<file path="config.mk">
export PLATFORM = ihp-sg13g2
export DESIGN_NAME = uart_rx_flat
export DESIGN_NICKNAME = d
export VERILOG_FILES = /design/src/rtl/uart_rx_if.sv /design/src/rtl/uart_rx.sv /design/src/flat_wrapper.sv
export SDC_FILE = /design/constraint.sdc
export NUM_CORES = 1
export LEC_CHECK = 0
export ABC_CLOCK_PERIOD_IN_PS = 2950
export BUFFER_PORTS_ARGS = -buffer_cell sg13g2_buf_4
export CAP_MARGIN = 20
export CORE_ASPECT_RATIO = 0.9
export CORE_UTILIZATION = 51
export CTS_CLUSTER_DIAMETER = 150
export DETAILED_ROUTE_END_ITERATION = 6
export PLACE_DENSITY = 0.72
export SLEW_MARGIN = 20
export SYNTH_ARGS = -nofsm -noshare
export SYNTH_HDL_FRONTEND = slang
export SYNTH_SLANG_ARGS = --single-unit
export TNS_END_PERCENT = 20
</file>
<file path="constraint.sdc">
create_clock -name clk -period 2.95 [get_ports clk]
set_input_delay 0.4425 -clock clk [delete_from_list [all_inputs] [get_ports clk]]
set_output_delay 0.4425 -clock clk [all_outputs]
set_load 0.05 [all_outputs]
</file>
<file path="src/rtl/uart_rx_if.sv">
`default_nettype none
// ============================================================================
//  Module      : uart_rx_if
//  Description : Receive-side signal bundle of the UART peripheral. The
//                receiver (master) consumes the serial line and drives the
//                recovered word, strobes and status; the bus-side logic
//                (slave) sees the reverse directions.
//  Revision    : 1.0 - initial release
// ============================================================================
interface uart_rx_if #(
  parameter int BUS_WIDTH = 8
) ();

  logic                 rx;
  logic [BUS_WIDTH-1:0] data;
  logic                 valid;
  logic                 frame_err;
  logic                 busy;
  logic                 parity_err;

  modport master (
    input  rx,
    output data,
    output valid,
    output frame_err,
    output busy,
    output parity_err
  );

  modport slave (
    output rx,
    input  data,
    input  valid,
    input  frame_err,
    input  busy,
    input  parity_err
  );

endinterface
`default_nettype wire

</file>
<file path="src/rtl/uart_rx.sv">
`default_nettype none
// ============================================================================
//  Module      : uart_rx
//  Description : 8N1 UART receiver. Oversamples the asynchronous rx line with
//                clk, detects the start edge, samples every bit at its middle
//                and delivers the word with a one-cycle valid strobe plus a
//                frame error flag (bad stop bit).
//                Optional even-parity bit: define UART_RX_PARITY_EN.
//  Revision    : 1.0 - initial release
// ============================================================================
module uart_rx #(
  parameter int BUS_WIDTH  = 8,
  parameter int UART_SPEED = 115200,
  parameter int CLK_FREQ   = 50000000
) (
  input  wire logic   clk,
  input  wire logic   rst,        // asynchronous, active-low
  uart_rx_if.master   bus
);

  localparam int PULSE_WIDTH = CLK_FREQ / UART_SPEED;
  localparam int HALF        = PULSE_WIDTH / 2;
  localparam int CNT_W       = (PULSE_WIDTH > 1) ? $clog2(PULSE_WIDTH) : 1;
  localparam int IDX_W       = $clog2(BUS_WIDTH + 1);

  localparam logic [CNT_W-1:0] c_cnt_last = CNT_W'(PULSE_WIDTH - 1);
  localparam logic [CNT_W-1:0] c_cnt_half = CNT_W'(HALF - 1);
  localparam logic [IDX_W-1:0] c_idx_last = IDX_W'(BUS_WIDTH - 1);

  typedef enum logic [2:0] {
    ST_IDLE   = 3'd0,
    ST_START  = 3'd1,
    ST_DATA   = 3'd2,
    ST_STOP   = 3'd3
`ifdef UART_RX_PARITY_EN
    ,
    ST_PARITY = 3'd4
`endif
  } state_t;

  state_t               r_state;
  state_t               w_state_nxt;

  logic                 r_rx_meta;
  logic                 r_rx_s;
  logic                 r_rx_d;

  logic [CNT_W-1:0]     r_cnt;
  logic [IDX_W-1:0]     r_idx;
  logic [BUS_WIDTH-1:0] r_shift;

  logic [BUS_WIDTH-1:0] r_data;
  logic                 r_valid;
  logic                 r_frame_err;

  logic                 w_cnt_last;
  logic                 w_cnt_half;
  logic                 w_cnt_clr;
  logic                 w_shift_en;
  logic                 w_deliver;
  logic                 w_start_edge;

  assign w_cnt_last   = (r_cnt == c_cnt_last);
  assign w_cnt_half   = (r_cnt == c_cnt_half);
  assign w_start_edge = r_rx_d & ~r_rx_s;

  // Two-flop synchroniser plus one delay stage for falling-edge detection; idles high.
  always_ff @(posedge clk or negedge rst) begin
    if (!rst) begin
      r_rx_meta <= 1'b1;
      r_rx_s    <= 1'b1;
      r_rx_d    <= 1'b1;
    end else begin
      r_rx_meta <= bus.rx;
      r_rx_s    <= r_rx_meta;
      r_rx_d    <= r_rx_s;
    end
  end

  // FSM state register.
  always_ff @(posedge clk or negedge rst) begin
    if (!rst) begin
      r_state <= ST_IDLE;
    end else begin
      r_state <= w_state_nxt;
    end
  end

`ifdef UART_RX_PARITY_EN
  logic w_par_sample;
  logic r_par_bit;
  logic r_parity_err;
`endif

  // Next-state decode and the datapath strobes that go with each transition.
  always_comb begin
    w_state_nxt = r_state;
    w_cnt_clr   = 1'b0;
    w_shift_en  = 1'b0;
    w_deliver   = 1'b0;
`ifdef UART_RX_PARITY_EN
    w_par_sample = 1'b0;
`endif
    case (r_state)
      ST_IDLE: begin
        // Edge-triggered: a line held low (break) never starts a frame.
        if (w_start_edge) begin
          w_state_nxt = ST_START;
          w_cnt_clr   = 1'b1;
        end
      end
      ST_START: begin
        // Mid start bit: still low means a real frame, high means a glitch.
        if (w_cnt_half) begin
          w_cnt_clr   = 1'b1;
          w_state_nxt = r_rx_s ? ST_IDLE : ST_DATA;
        end
      end
      ST_DATA: begin
        // Counter was aligned to mid start bit, so terminal count is mid data bit.
        if (w_cnt_last) begin
          w_cnt_clr  = 1'b1;
          w_shift_en = 1'b1;
          if (r_idx == c_idx_last) begin
`ifdef UART_RX_PARITY_EN
            w_state_nxt = ST_PARITY;
`else
            w_state_nxt = ST_STOP;
`endif
          end
        end
      end
`ifdef UART_RX_PARITY_EN
      ST_PARITY: begin
        if (w_cnt_last) begin
          w_cnt_clr    = 1'b1;
          w_par_sample = 1'b1;
          w_state_nxt  = ST_STOP;
        end
      end
`endif
      ST_STOP: begin
        // Return to idle at mid stop bit so a back-to-back start edge is caught.
        if (w_cnt_last) begin
          w_cnt_clr   = 1'b1;
          w_deliver   = 1'b1;
          w_state_nxt = ST_IDLE;
        end
      end
      default: begin
        w_cnt_clr   = 1'b1;
        w_state_nxt = ST_IDLE;
      end
    endcase
  end

  // Bit-period counter, bit index and LSB-first shift register.
  always_ff @(posedge clk or negedge rst) begin
    if (!rst) begin
      r_cnt   <= '0;
      r_idx   <= '0;
      r_shift <= '0;
    end else begin
      if (w_cnt_clr || (r_state == ST_IDLE)) begin
        r_cnt <= '0;
      end else if (!w_cnt_last) begin
        r_cnt <= r_cnt + CNT_W'(1);
      end

      if (r_state != ST_DATA) begin
        r_idx <= '0;
      end else if (w_shift_en) begin
        r_idx <= r_idx + IDX_W'(1);
      end

      if (w_shift_en) begin
        r_shift <= {r_rx_s, r_shift[BUS_WIDTH-1:1]};
      end
    end
  end

  // Delivered word, one-cycle valid strobe and stop-bit check.
  always_ff @(posedge clk or negedge rst) begin
    if (!rst) begin
      r_data      <= '0;
      r_valid     <= 1'b0;
      r_frame_err <= 1'b0;
    end else begin
      r_valid <= w_deliver;
      if (w_deliver) begin
        r_data      <= r_shift;
        r_frame_err <= ~r_rx_s;
      end
    end
  end

`ifdef UART_RX_PARITY_EN
  // Even parity: the parity bit is held until the frame is delivered.
  always_ff @(posedge clk or negedge rst) begin
    if (!rst) begin
      r_par_bit    <= 1'b0;
      r_parity_err <= 1'b0;
    end else begin
      if (w_par_sample) begin
        r_par_bit <= r_rx_s;
      end
      if (w_deliver) begin
        r_parity_err <= (^r_shift) ^ r_par_bit;
      end
    end
  end

  assign bus.parity_err = r_parity_err;
`else
  assign bus.parity_err = 1'b0;
`endif

  assign bus.data      = r_data;
  assign bus.valid     = r_valid;
  assign bus.frame_err = r_frame_err;
  assign bus.busy      = (r_state != ST_IDLE);

endmodule
`default_nettype wire

</file>
<file path="src/flat_wrapper.sv">
// flat-port wrapper written by rule: the top's interface ports become plain ports
module uart_rx_flat 
#(
  parameter int BUS_WIDTH  = 8,
  parameter int UART_SPEED = 115200,
  parameter int CLK_FREQ   = 50000000
)
  (clk, rst, bus_rx, bus_data, bus_valid, bus_frame_err, bus_busy, bus_parity_err);
  uart_rx_if #(.BUS_WIDTH(BUS_WIDTH)) bus_i ();
  input  wire logic clk;
  input  wire logic rst;
  input wire logic [$bits(bus_i.rx)-1:0] bus_rx;
  output wire logic [$bits(bus_i.data)-1:0] bus_data;
  output wire logic [$bits(bus_i.valid)-1:0] bus_valid;
  output wire logic [$bits(bus_i.frame_err)-1:0] bus_frame_err;
  output wire logic [$bits(bus_i.busy)-1:0] bus_busy;
  output wire logic [$bits(bus_i.parity_err)-1:0] bus_parity_err;
  assign bus_i.rx = bus_rx;
  assign bus_data = bus_i.data;
  assign bus_valid = bus_i.valid;
  assign bus_frame_err = bus_i.frame_err;
  assign bus_busy = bus_i.busy;
  assign bus_parity_err = bus_i.parity_err;
  uart_rx #(.BUS_WIDTH(BUS_WIDTH), .UART_SPEED(UART_SPEED), .CLK_FREQ(CLK_FREQ)) u_core (.clk(clk), .rst(rst), .bus(bus_i));
endmodule
</file>
==> results of run 1 <==
-- logic make-up (layout without fill, tap and decap cells) --
group	Yosys count	after routing	share of synthesized area
AO/OA/AOI/OAI	9	9	0.0301
XOR/XNOR	8	8	0.0393
buffers and inverters	13	42	0.0326
flip-flops	36	36	0.597
multiplexers	21	21	0.130
other	1	1	0.00246
AND/OR/NAND/NOR	50	50	0.169
-- synthesized netlist by cell type --
master	count
nand2b_1	3
nand3_1	5
mux2_1	20
nor4_1	4
and2_1	13
a221oi_1	1
mux2_2	1
xnor2_1	7
buf_4	2
o21ai_1	3
and4_1	2
nor2_1	7
a21oi_1	4
nand3b_1	1
nor4_2	1
nand4_1	4
or4_1	2
dfrbpq_1	36
nand2_2	1
a22oi_1	1
tielo	1
or3_1	1
inv_1	7
nand2_1	4
nor3_1	1
buf_1	4
nor3_2	1
xor2_1	1
-- where the power goes --
group          internal (mW)  switching (mW)
Sequential             0.721          0.0396
Clock                  0.116           0.109
Combinational         0.0564          0.0502
Total                  0.893           0.199
-- metrics by stage --
step | worst slack, ns | area (µm²) | power (mW) | util | instances
2_1_floorplan | 1.84 | 2950 | 0.847 | - | 138
3_3_place_gp | 1.52 | 3150 | 0.872 | 0.581 | 154
3_5_place_dp | 1.49 | 3150 | 0.874 | 0.581 | 154
4_1_cts | 1.47 | 3300 | 1.10 | 0.609 | 167
5_1_grt | 1.36 | 3300 | 1.14 | 0.609 | 167
6_report | 1.47 | 3300 | 1.09 | 0.609 | 167
-- path summary, 6_finish.rpt --
kind | from | end | slack [ns]
worst max register to register | u_core.r_cnt[0] | u_core.r_shift[5] | 1.47
worst max-delay path | u_core.r_cnt[0] | u_core.r_shift[5] | 1.47
max in group asynchronous | rst | u_core.r_cnt[8] | 2.04
min in group asynchronous | rst | u_core.r_rx_d | 0.43
worst min register to register | u_core.r_rx_meta | u_core.r_rx_s | 0.20
worst min-delay path | u_core.r_rx_meta | u_core.r_rx_s | 0.20
-- registers in the layout (all words and copies together), names as in the netlist --
signal	flops
u_core.r_cnt	9
u_core.r_rx_s	1
u_core.r_rx_d	1
u_core.r_shift	8
u_core.r_idx	4
u_core.bus.frame_err	1
u_core.r_rx_meta	1
u_core.bus.valid	1
u_core.r_state	2
u_core.bus.data	8
-- layout make-up --
class,count,area (µm²),area share
Timing Repair Buffer,22,254,0.0769
Inverter,7,38.1,0.0115
Clock inverter,4,21.8,0.00659
Multi-Input combinational cell,88,1090,0.329
Sequential cell,36,1760,0.534
Tie cell,1,7.26,0.00220
Clock buffer,9,131,0.0396
-- metal layers --
layer   vias up  global-route usage  share of wire
Metal4        0                   0          0.014
Metal5        -                   0              0
Metal1      558                   -              -
Metal2      468               0.141           0.54
Metal3       10              0.0800           0.45
==> run_results.csv, run 1 <==
group,metric,value,unit
power,p_leak,152,nW
floorplan,tapCellCount,0,
global_routing,gr-usage-all-layers,0.0526,
timing,finalCritPeriodShare,0.501,
route,postRouteAntennaNets,0,
run,drv_cap,0,
global_routing,grt_pass1_wl,7.03,mm
layout,final_nets,168,
route,routed_wl,4.04,mm
layout,layout_common_cells,"dfrbpq_1, buf_4, mux2_1, and2_1, inv_1",
worst_setup_path,required,3.05,ns
timing,setup_viol,0,
route,dr.pass1.iters,4,
worst_setup_path,worstSetupStartpointType,"register",
logic_synthesis,postSynthAreaPerCell,21.4,µm²
timing,slew_headroom,0.810,
route,wire_per_inst,24.2,µm
floorplan,placeableCoreArea,5420,µm²
clock_network,path_clk_slew,0.04,ns
timing,rsz0062_at_grt,"no",
global_routing,gr-total-overflow,0,
route,drtIter0Drc,61,
timing,holdWs,0.199,ns
timing,tightest_slew,0.476,ns
floorplan,die_w,115,µm
logic_synthesis,yosys-top-cells-area,"dfrbpq_1, mux2_1, and2_1, xnor2_1, nor2_1",
worst_setup_path,worst-path-stages,5,
worst_setup_path,critPathMaxStageDelay,0.44,ns
power,power_density,331,nW/µm²
logic_synthesis,synthesis.nets,141,
worst_setup_path,crit_family,"simple AND/OR/NAND/NOR gates",
clock_network,cts_tree,"done",
layout,antenna_cells,0,
timing,fin_tns_setup,0,ns
timing,drv_fanout,0,
worst_setup_path,path_max_fanout,8,
place,place_hpwl,2.95,mm
floorplan,dieArea,12400,µm²
global_routing,grt_max_degree,9,
route,route.metal3.wl,1.80,mm
clock_network,htree_levels,3,
logic_synthesis,synthCells,138,
worst_setup_path,crit_chain,"nand2_1 > nor4_2 > buf_1 > nand3_1 > mux2_1",
logic_synthesis,synth_largest_area_cell,"dfrbpq_1",
worst_setup_path,crit_type,"register to register",
min_path,hold_depth,0,
timing,fin_skew,0.00321,ns
floorplan,ios,15,
worst_setup_path,cp-end-kind,"register",
layout,fillers,271,
global_routing,grt_pass1_vias,1120,
run_status,status,"finished, final reports clean",
min_path,hold_path.class,"register to register",
worst_setup_path,path_buf_inv,1,
route,vias,1036,
clock_network,clockBufferDepth,2,
clock_network,cts_setup_buffers,0,
place,place.gp.congestion,0.469,
clock_network,cts.sinks,36,
place,portBuffers,13,
worst_setup_path,cp.arrival,1.58,ns
floorplan,start_util,0.545,
timing,final_max_slew_viol_count,0,
floorplan,placementRows,18,
route,metal4_length,55,µm
route,metal2_length,2.19,mm
layout,final_common_cell,"dfrbpq_1",
logic_synthesis,synth_top_area_share,0.597,
worst_setup_path,rr_worst_depth,5,
route,drcViolationCount,0,
logic_synthesis,synth-seq-cells,36,
clock_network,clk_latency,0.22,ns
floorplan,die_h,107,µm
logic_synthesis,synth.distinct_cells,28,
clock_network,post_cts_resized,0,
logic_synthesis,syn_area,2950,µm²
worst_setup_path,crit_slowest_cell,"nand3_1",
logic_synthesis,ys_seq_area_frac,0.597,
logic_synthesis,yosysWarnings,1,
layout,drive_above_1_share,0.156,
clock_network,cts_hold_buf,0,
clock_network,cts_buffers,9,
route,viasPerCell,6.20,
layout,synthToLayoutAreaGrowth,11.8,%
clock_network,clockRootBuffer,"buf_4",
timing,fmax,676,MHz
timing,hold_violations,0,
global_routing,antenna_found_initial,0,
timing,min_period,1.48,ns
power,ir_worst_vdd,1470,µV
Power figures use the tool's default switching activity.
==> inputs of run 2 (changes only) <==
ABC_CLOCK_PERIOD_IN_PS = 1300   (was 2950)
PLACE_DENSITY = 0.75   (was 0.72)
clock period = 1.3 ns   (was 2.95 ns; I/O delays follow)
==> run_results.csv, run 2 (synthesized netlist as in run 1, its figures left out) <==
group,metric,value,unit
timing,finalCritPeriodShare,0.921,
power,power_frac_comb,0.099,
clock_network,path_clk_slew,0.04,ns
layout,antenna_cells,0,
global_routing,gr-total-overflow,0,
timing,tightest_slew,0.236,ns
power,power_density,745,nW/µm²
clock_network,clockRootBuffer,"buf_4",
run,drv_cap,0,
route,viasPerCell,6.26,
clock_network,cts_hold_buf,0,
power,switching_power,460,µW
timing,fin_skew,0.00538,ns
clock_network,cts_setup_buffers,0,
timing,holdWs,0.0943,ns
power,ir_worst_vdd,4700,µV
layout,drive_above_1_share,0.157,
floorplan,die_h,107,µm
worst_setup_path,cp.arrival,1.29,ns
timing,rsz0062_at_grt,"no",
global_routing,grt.metal4_usage,0,
place,portBuffers,13,
place,place_hpwl,3.11,mm
power,p_int,2.03,mW
timing,fin_tns_setup,0,ns
min_path,hold_path.class,"input pin to register",
global_routing,gr-usage-all-layers,0.0535,
global_routing,grt.busiest_layer,"Metal2",
power,p_leak,148,nW
worst_setup_path,worstSetupStartpointType,"register",
place,place.gp.congestion,0.478,
layout,layout_common_cells,"dfrbpq_1, buf_4, mux2_1, and2_1, buf_1",
floorplan,tapCellCount,0,
route,drtIter0Drc,83,
layout,final_nets,173,
floorplan,start_util,0.545,
worst_setup_path,r2r_slack,0.10,ns
power,finalPower,2.49,mW
timing,final_max_slew_viol_count,0,
global_routing,grt_max_degree,9,
layout,fillers,271,
route,drcViolationCount,0,
global_routing,global_route.usage.metal3,0.0864,
floorplan,ios,15,
clock_network,clk_latency,0.22,ns
layout,largest_reg_flops,9,
timing,fmax,836,MHz
timing,hold_violations,0,
clock_network,cts_buffers,9,
worst_setup_path,path_max_fanout,7,
layout,synthToLayoutAreaGrowth,13.1,%
clock_network,post_cts_resized,0,
timing,min_period,1.20,ns
floorplan,placeableCoreArea,5420,µm²
timing,slew_headroom,0.906,
power,switching_share,0.185,
floorplan,dieArea,12400,µm²
global_routing,antenna_found_initial,0,
layout,top_register,"u_core.r_cnt",
route,vias,1077,
layout,final_common_cell,"dfrbpq_1",
route,wire_per_inst,24.3,µm
route,postRouteAntennaNets,0,
global_routing,grt_pass1_vias,1123,
clock_network,htree_levels,3,
global_routing,use_metal2,0.136,
timing,setup_viol,0,
worst_setup_path,crit_type,"register to register",
worst_setup_path,required,1.40,ns
clock_network,cts.sinks,36,
clock_network,clockBufferDepth,2,
worst_setup_path,cp-end-kind,"register",
floorplan,die_w,115,µm
timing,drv_fanout,0,
floorplan,placementRows,18,
power,seqPwrFrac,0.697,
route,dr.pass1.iters,4,
global_routing,grt_pass1_wl,7.01,mm
route,routed_wl,4.18,mm
clock_network,cts_tree,"done",
run_status,status,"finished, final reports clean",
power,p_clk_frac,0.204,
-- run 2: layout make-up --
cell class              count  area, µm²  share of cell area
multi-input cells          88       1090               0.325
clock buffers               9        131              0.0391
tie cells                   1       7.26             0.00217
inverters                   7       38.1              0.0114
clock inverters             4       21.8             0.00652
flip-flops and latches     36       1760               0.528
repair buffers             27        292              0.0875
-- run 2: power by group through the flow --
stage | clock network (mW) | registers, mW | logic, mW
6_report | 0.507 | 1.74 | 0.247
3_3_place_gp | 0 | 1.75 | 0.232
4_1_cts | 0.519 | 1.73 | 0.247
2_1_floorplan | 0 | 1.70 | 0.219
3_5_place_dp | 0 | 1.75 | 0.243
5_1_grt | 0.570 | 1.75 | 0.281
-- run 2: metal layers --
layer | routed length [µm] | vias up
Metal5 | 0 | -
Metal4 | 83 | 0
Metal3 | 1920 | 16
Metal2 | 2170 | 490
Metal1 | - | 571
-- run 2: path summary, 6_finish.rpt --
path | cells after the start | to | from
hold reg to reg | 0 | u_core.r_rx_s | u_core.r_rx_meta
max in group asynchronous | 2 | u_core.r_cnt[8] | rst
setup / recovery | 5 | u_core.bus.data[0] | u_core.r_cnt[4]
min in group asynchronous | 1 | u_core.bus.frame_err | rst
hold / removal | 2 | u_core.r_rx_meta | bus_rx
setup reg to reg | 5 | u_core.bus.data[0] | u_core.r_cnt[4]
-- run 2: metrics by stage --
step	instances	setup WS (ns)	util	instance area, µm²
2_1_floorplan	138	0.193	-	2950
3_3_place_gp	159	0.186	0.588	3190
3_5_place_dp	159	0.116	0.588	3190
4_1_cts	172	0.0864	0.616	3340
5_1_grt	172	0.0286	0.616	3340
6_report	172	0.103	0.616	3340
-- run 2: worst max-delay path, stage by stage, from the launching register on --
cell,delay [ns]
dfrbpq_1,0.24
nand2_2,0.11
nor4_2,0.21
nand4_1,0.19
buf_2,0.17
mux2_1,0.15
==> inputs of run 3 (changes only) <==
BUFFER_PORTS_ARGS = default   (was -buffer_cell sg13g2_buf_4)
DONT_BUFFER_PORTS = 1   (was default)
HOLD_SLACK_MARGIN = 0.1   (was default)
PLACE_DENSITY = 0.72   (was 0.75)
==> run_results.csv, run 3 (synthesized netlist as in run 1, its figures left out) <==
group,metric,value,unit
worst_setup_path,worstSetupStartpointType,"register",
power,switching_power,453,µW
route,routed_wl,3.97,mm
global_routing,antenna_found_initial,0,
worst_setup_path,cp.arrival,1.25,ns
layout,antenna_cells,0,
global_routing,global_route.usage.metal3,0.0800,
layout,final_common_cell,"dfrbpq_1",
route,drcViolationCount,0,
route,wire_per_inst,25.6,µm
global_routing,grt.busiest_layer,"Metal2",
timing,min_period,1.15,ns
route,vias,1051,
clock_network,htree_levels,3,
layout,synthToLayoutAreaGrowth,7.37,%
place,dpl_cell_area,2950,µm²
global_routing,grt_max_degree,37,
global_routing,grt_pass1_wl,6.63,mm
layout,final_nets,156,
clock_network,clockRootBuffer,"buf_4",
layout,fin_cells,155,
layout,top_register,"u_core.r_cnt",
clock_network,cts_buffers,9,
power,p_clk_frac,0.206,
clock_network,cts_setup_buffers,0,
floorplan,start_util,0.545,
floorplan,placementRows,18,
layout,largest_reg_flops,9,
global_routing,use_metal2,0.129,
timing,tightest_slew,0.239,ns
clock_network,clockBufferDepth,2,
clock_network,clk_latency,0.22,ns
global_routing,gr-usage-all-layers,0.0505,
place,dpl.cell_count,140,
timing,fmax,871,MHz
place,place.gp.congestion,0.467,
floorplan,ios,15,
power,ir_worst_vdd,3500,µV
worst_setup_path,required,1.40,ns
place,portBuffers,0,
timing,hold_violations,0,
floorplan,tapCellCount,0,
clock_network,path_clk_slew,0.04,ns
power,p_int,2.03,mW
layout,multi_input_area,1090,µm²
layout,fillers,274,
layout,drive_above_1_share,0.103,
timing,drv_fanout,1,
worst_setup_path,path_max_fanout,5,
layout,seq_area,1760,µm²
timing,setup_viol,0,
timing,final_max_slew_viol_count,0,
power,power_frac_comb,0.095,
clock_network,cts_tree,"done",
floorplan,die_w,115,µm
place,place_hpwl,2.79,mm
power,power_density,783,nW/µm²
global_routing,grt_pass1_vias,1077,
timing,rsz0062_at_grt,"no",
power,seqPwrFrac,0.699,
route,dr.pass1.iters,4,
run,drv_cap,0,
floorplan,dieArea,12400,µm²
power,p_leak,159,nW
power,switching_share,0.183,
timing,slew_headroom,0.905,
run_status,violations,"max-fanout violations",
power,finalPower,2.48,mW
timing,holdWs,0.178,ns
global_routing,gr-total-overflow,0,
route,drtIter0Drc,83,
clock_network,cts.sinks,36,
timing,finalCritPeriodShare,0.884,
floorplan,placeableCoreArea,5420,µm²
run_status,status,"finished, violations left",
worst_setup_path,cp-end-kind,"register",
layout,layout_common_cells,"dfrbpq_1, mux2_1, and2_1, inv_1, buf_4",
timing,fin_tns_setup,0,ns
worst_setup_path,crit_type,"register to register",
global_routing,grt.metal4_usage,0.00164,
floorplan,die_h,107,µm
route,viasPerCell,6.78,
route,postRouteAntennaNets,0,
timing,fin_skew,0.00483,ns
min_path,hold_path.class,"input pin to asynchronous set/reset pin",
layout,fin_area,3170,µm²
-- run 3: changes by cell type in the layout (fill, tap and decap cells not counted), sizes merged --
cell / before / now
buf: 36 / 18
dlygate4sd3: 0 / 1
-- run 3: metrics by stage --
stage                util  setup WS, ns
global placement    0.545         0.133
detailed placement  0.545         0.121
finish              0.585         0.151
floorplan               -         0.193
global route        0.585       0.00440
CTS                 0.576        0.0941
-- run 3: metal layers --
metal / wire length (µm) / up-vias
Metal1: - / 538
Metal2: 2020 / 478
Metal3: 1820 / 30
Metal4: 126 / 5
Metal5: 7 / -
-- run 3: power groups by stage --
stage | logic [mW] | registers, mW | clock network, mW
after floorplan | 0.219 | 1.70 | 0
after global placement | 0.210 | 1.75 | 0
after detailed placement | 0.213 | 1.75 | 0
after CTS | 0.217 | 1.74 | 0.522
after global routing | 0.256 | 1.75 | 0.564
final | 0.235 | 1.74 | 0.511
-- run 3: worst max-delay path, cell delays in order, from the launching register on --
cell,delay (ns)
dfrbpq_1,0.24
nand2_2,0.10
nor4_2,0.21
nand4_1,0.17
buf_2,0.16
mux2_1,0.15
-- run 3: cell type report --
type | instances | area share
Clock inverter | 4 | 0.00686
Multi-Input combinational cell | 88 | 0.343
Sequential cell | 36 | 0.556
Clock buffer | 9 | 0.0412
Timing Repair Buffer | 10 | 0.0389
Tie cell | 1 | 0.00229
Inverter | 7 | 0.0120
-- run 3: worst paths after layout --
kind	start	end	depth (start not counted)	slack, ns
worst min-delay path	rst	u_core.r_cnt[4]	1	0.18
worst max register to register	u_core.r_cnt[4]	u_core.bus.data[7]	5	0.15
worst max-delay path	u_core.r_cnt[4]	u_core.bus.data[7]	5	0.15
max in group asynchronous	rst	u_core.r_state[0]	1	1.09
min in group clk	u_core.r_rx_meta	u_core.r_rx_s	0	0.20
worst min register to register	u_core.r_rx_meta	u_core.r_rx_s	0	0.20
-- run 3: repair_timing --
item	4_1_cts	5_1_grt
resized for setup	0	2
endpoints found under the setup margin	0	9
endpoints found under the hold margin	37	36
hold buffers	1	1
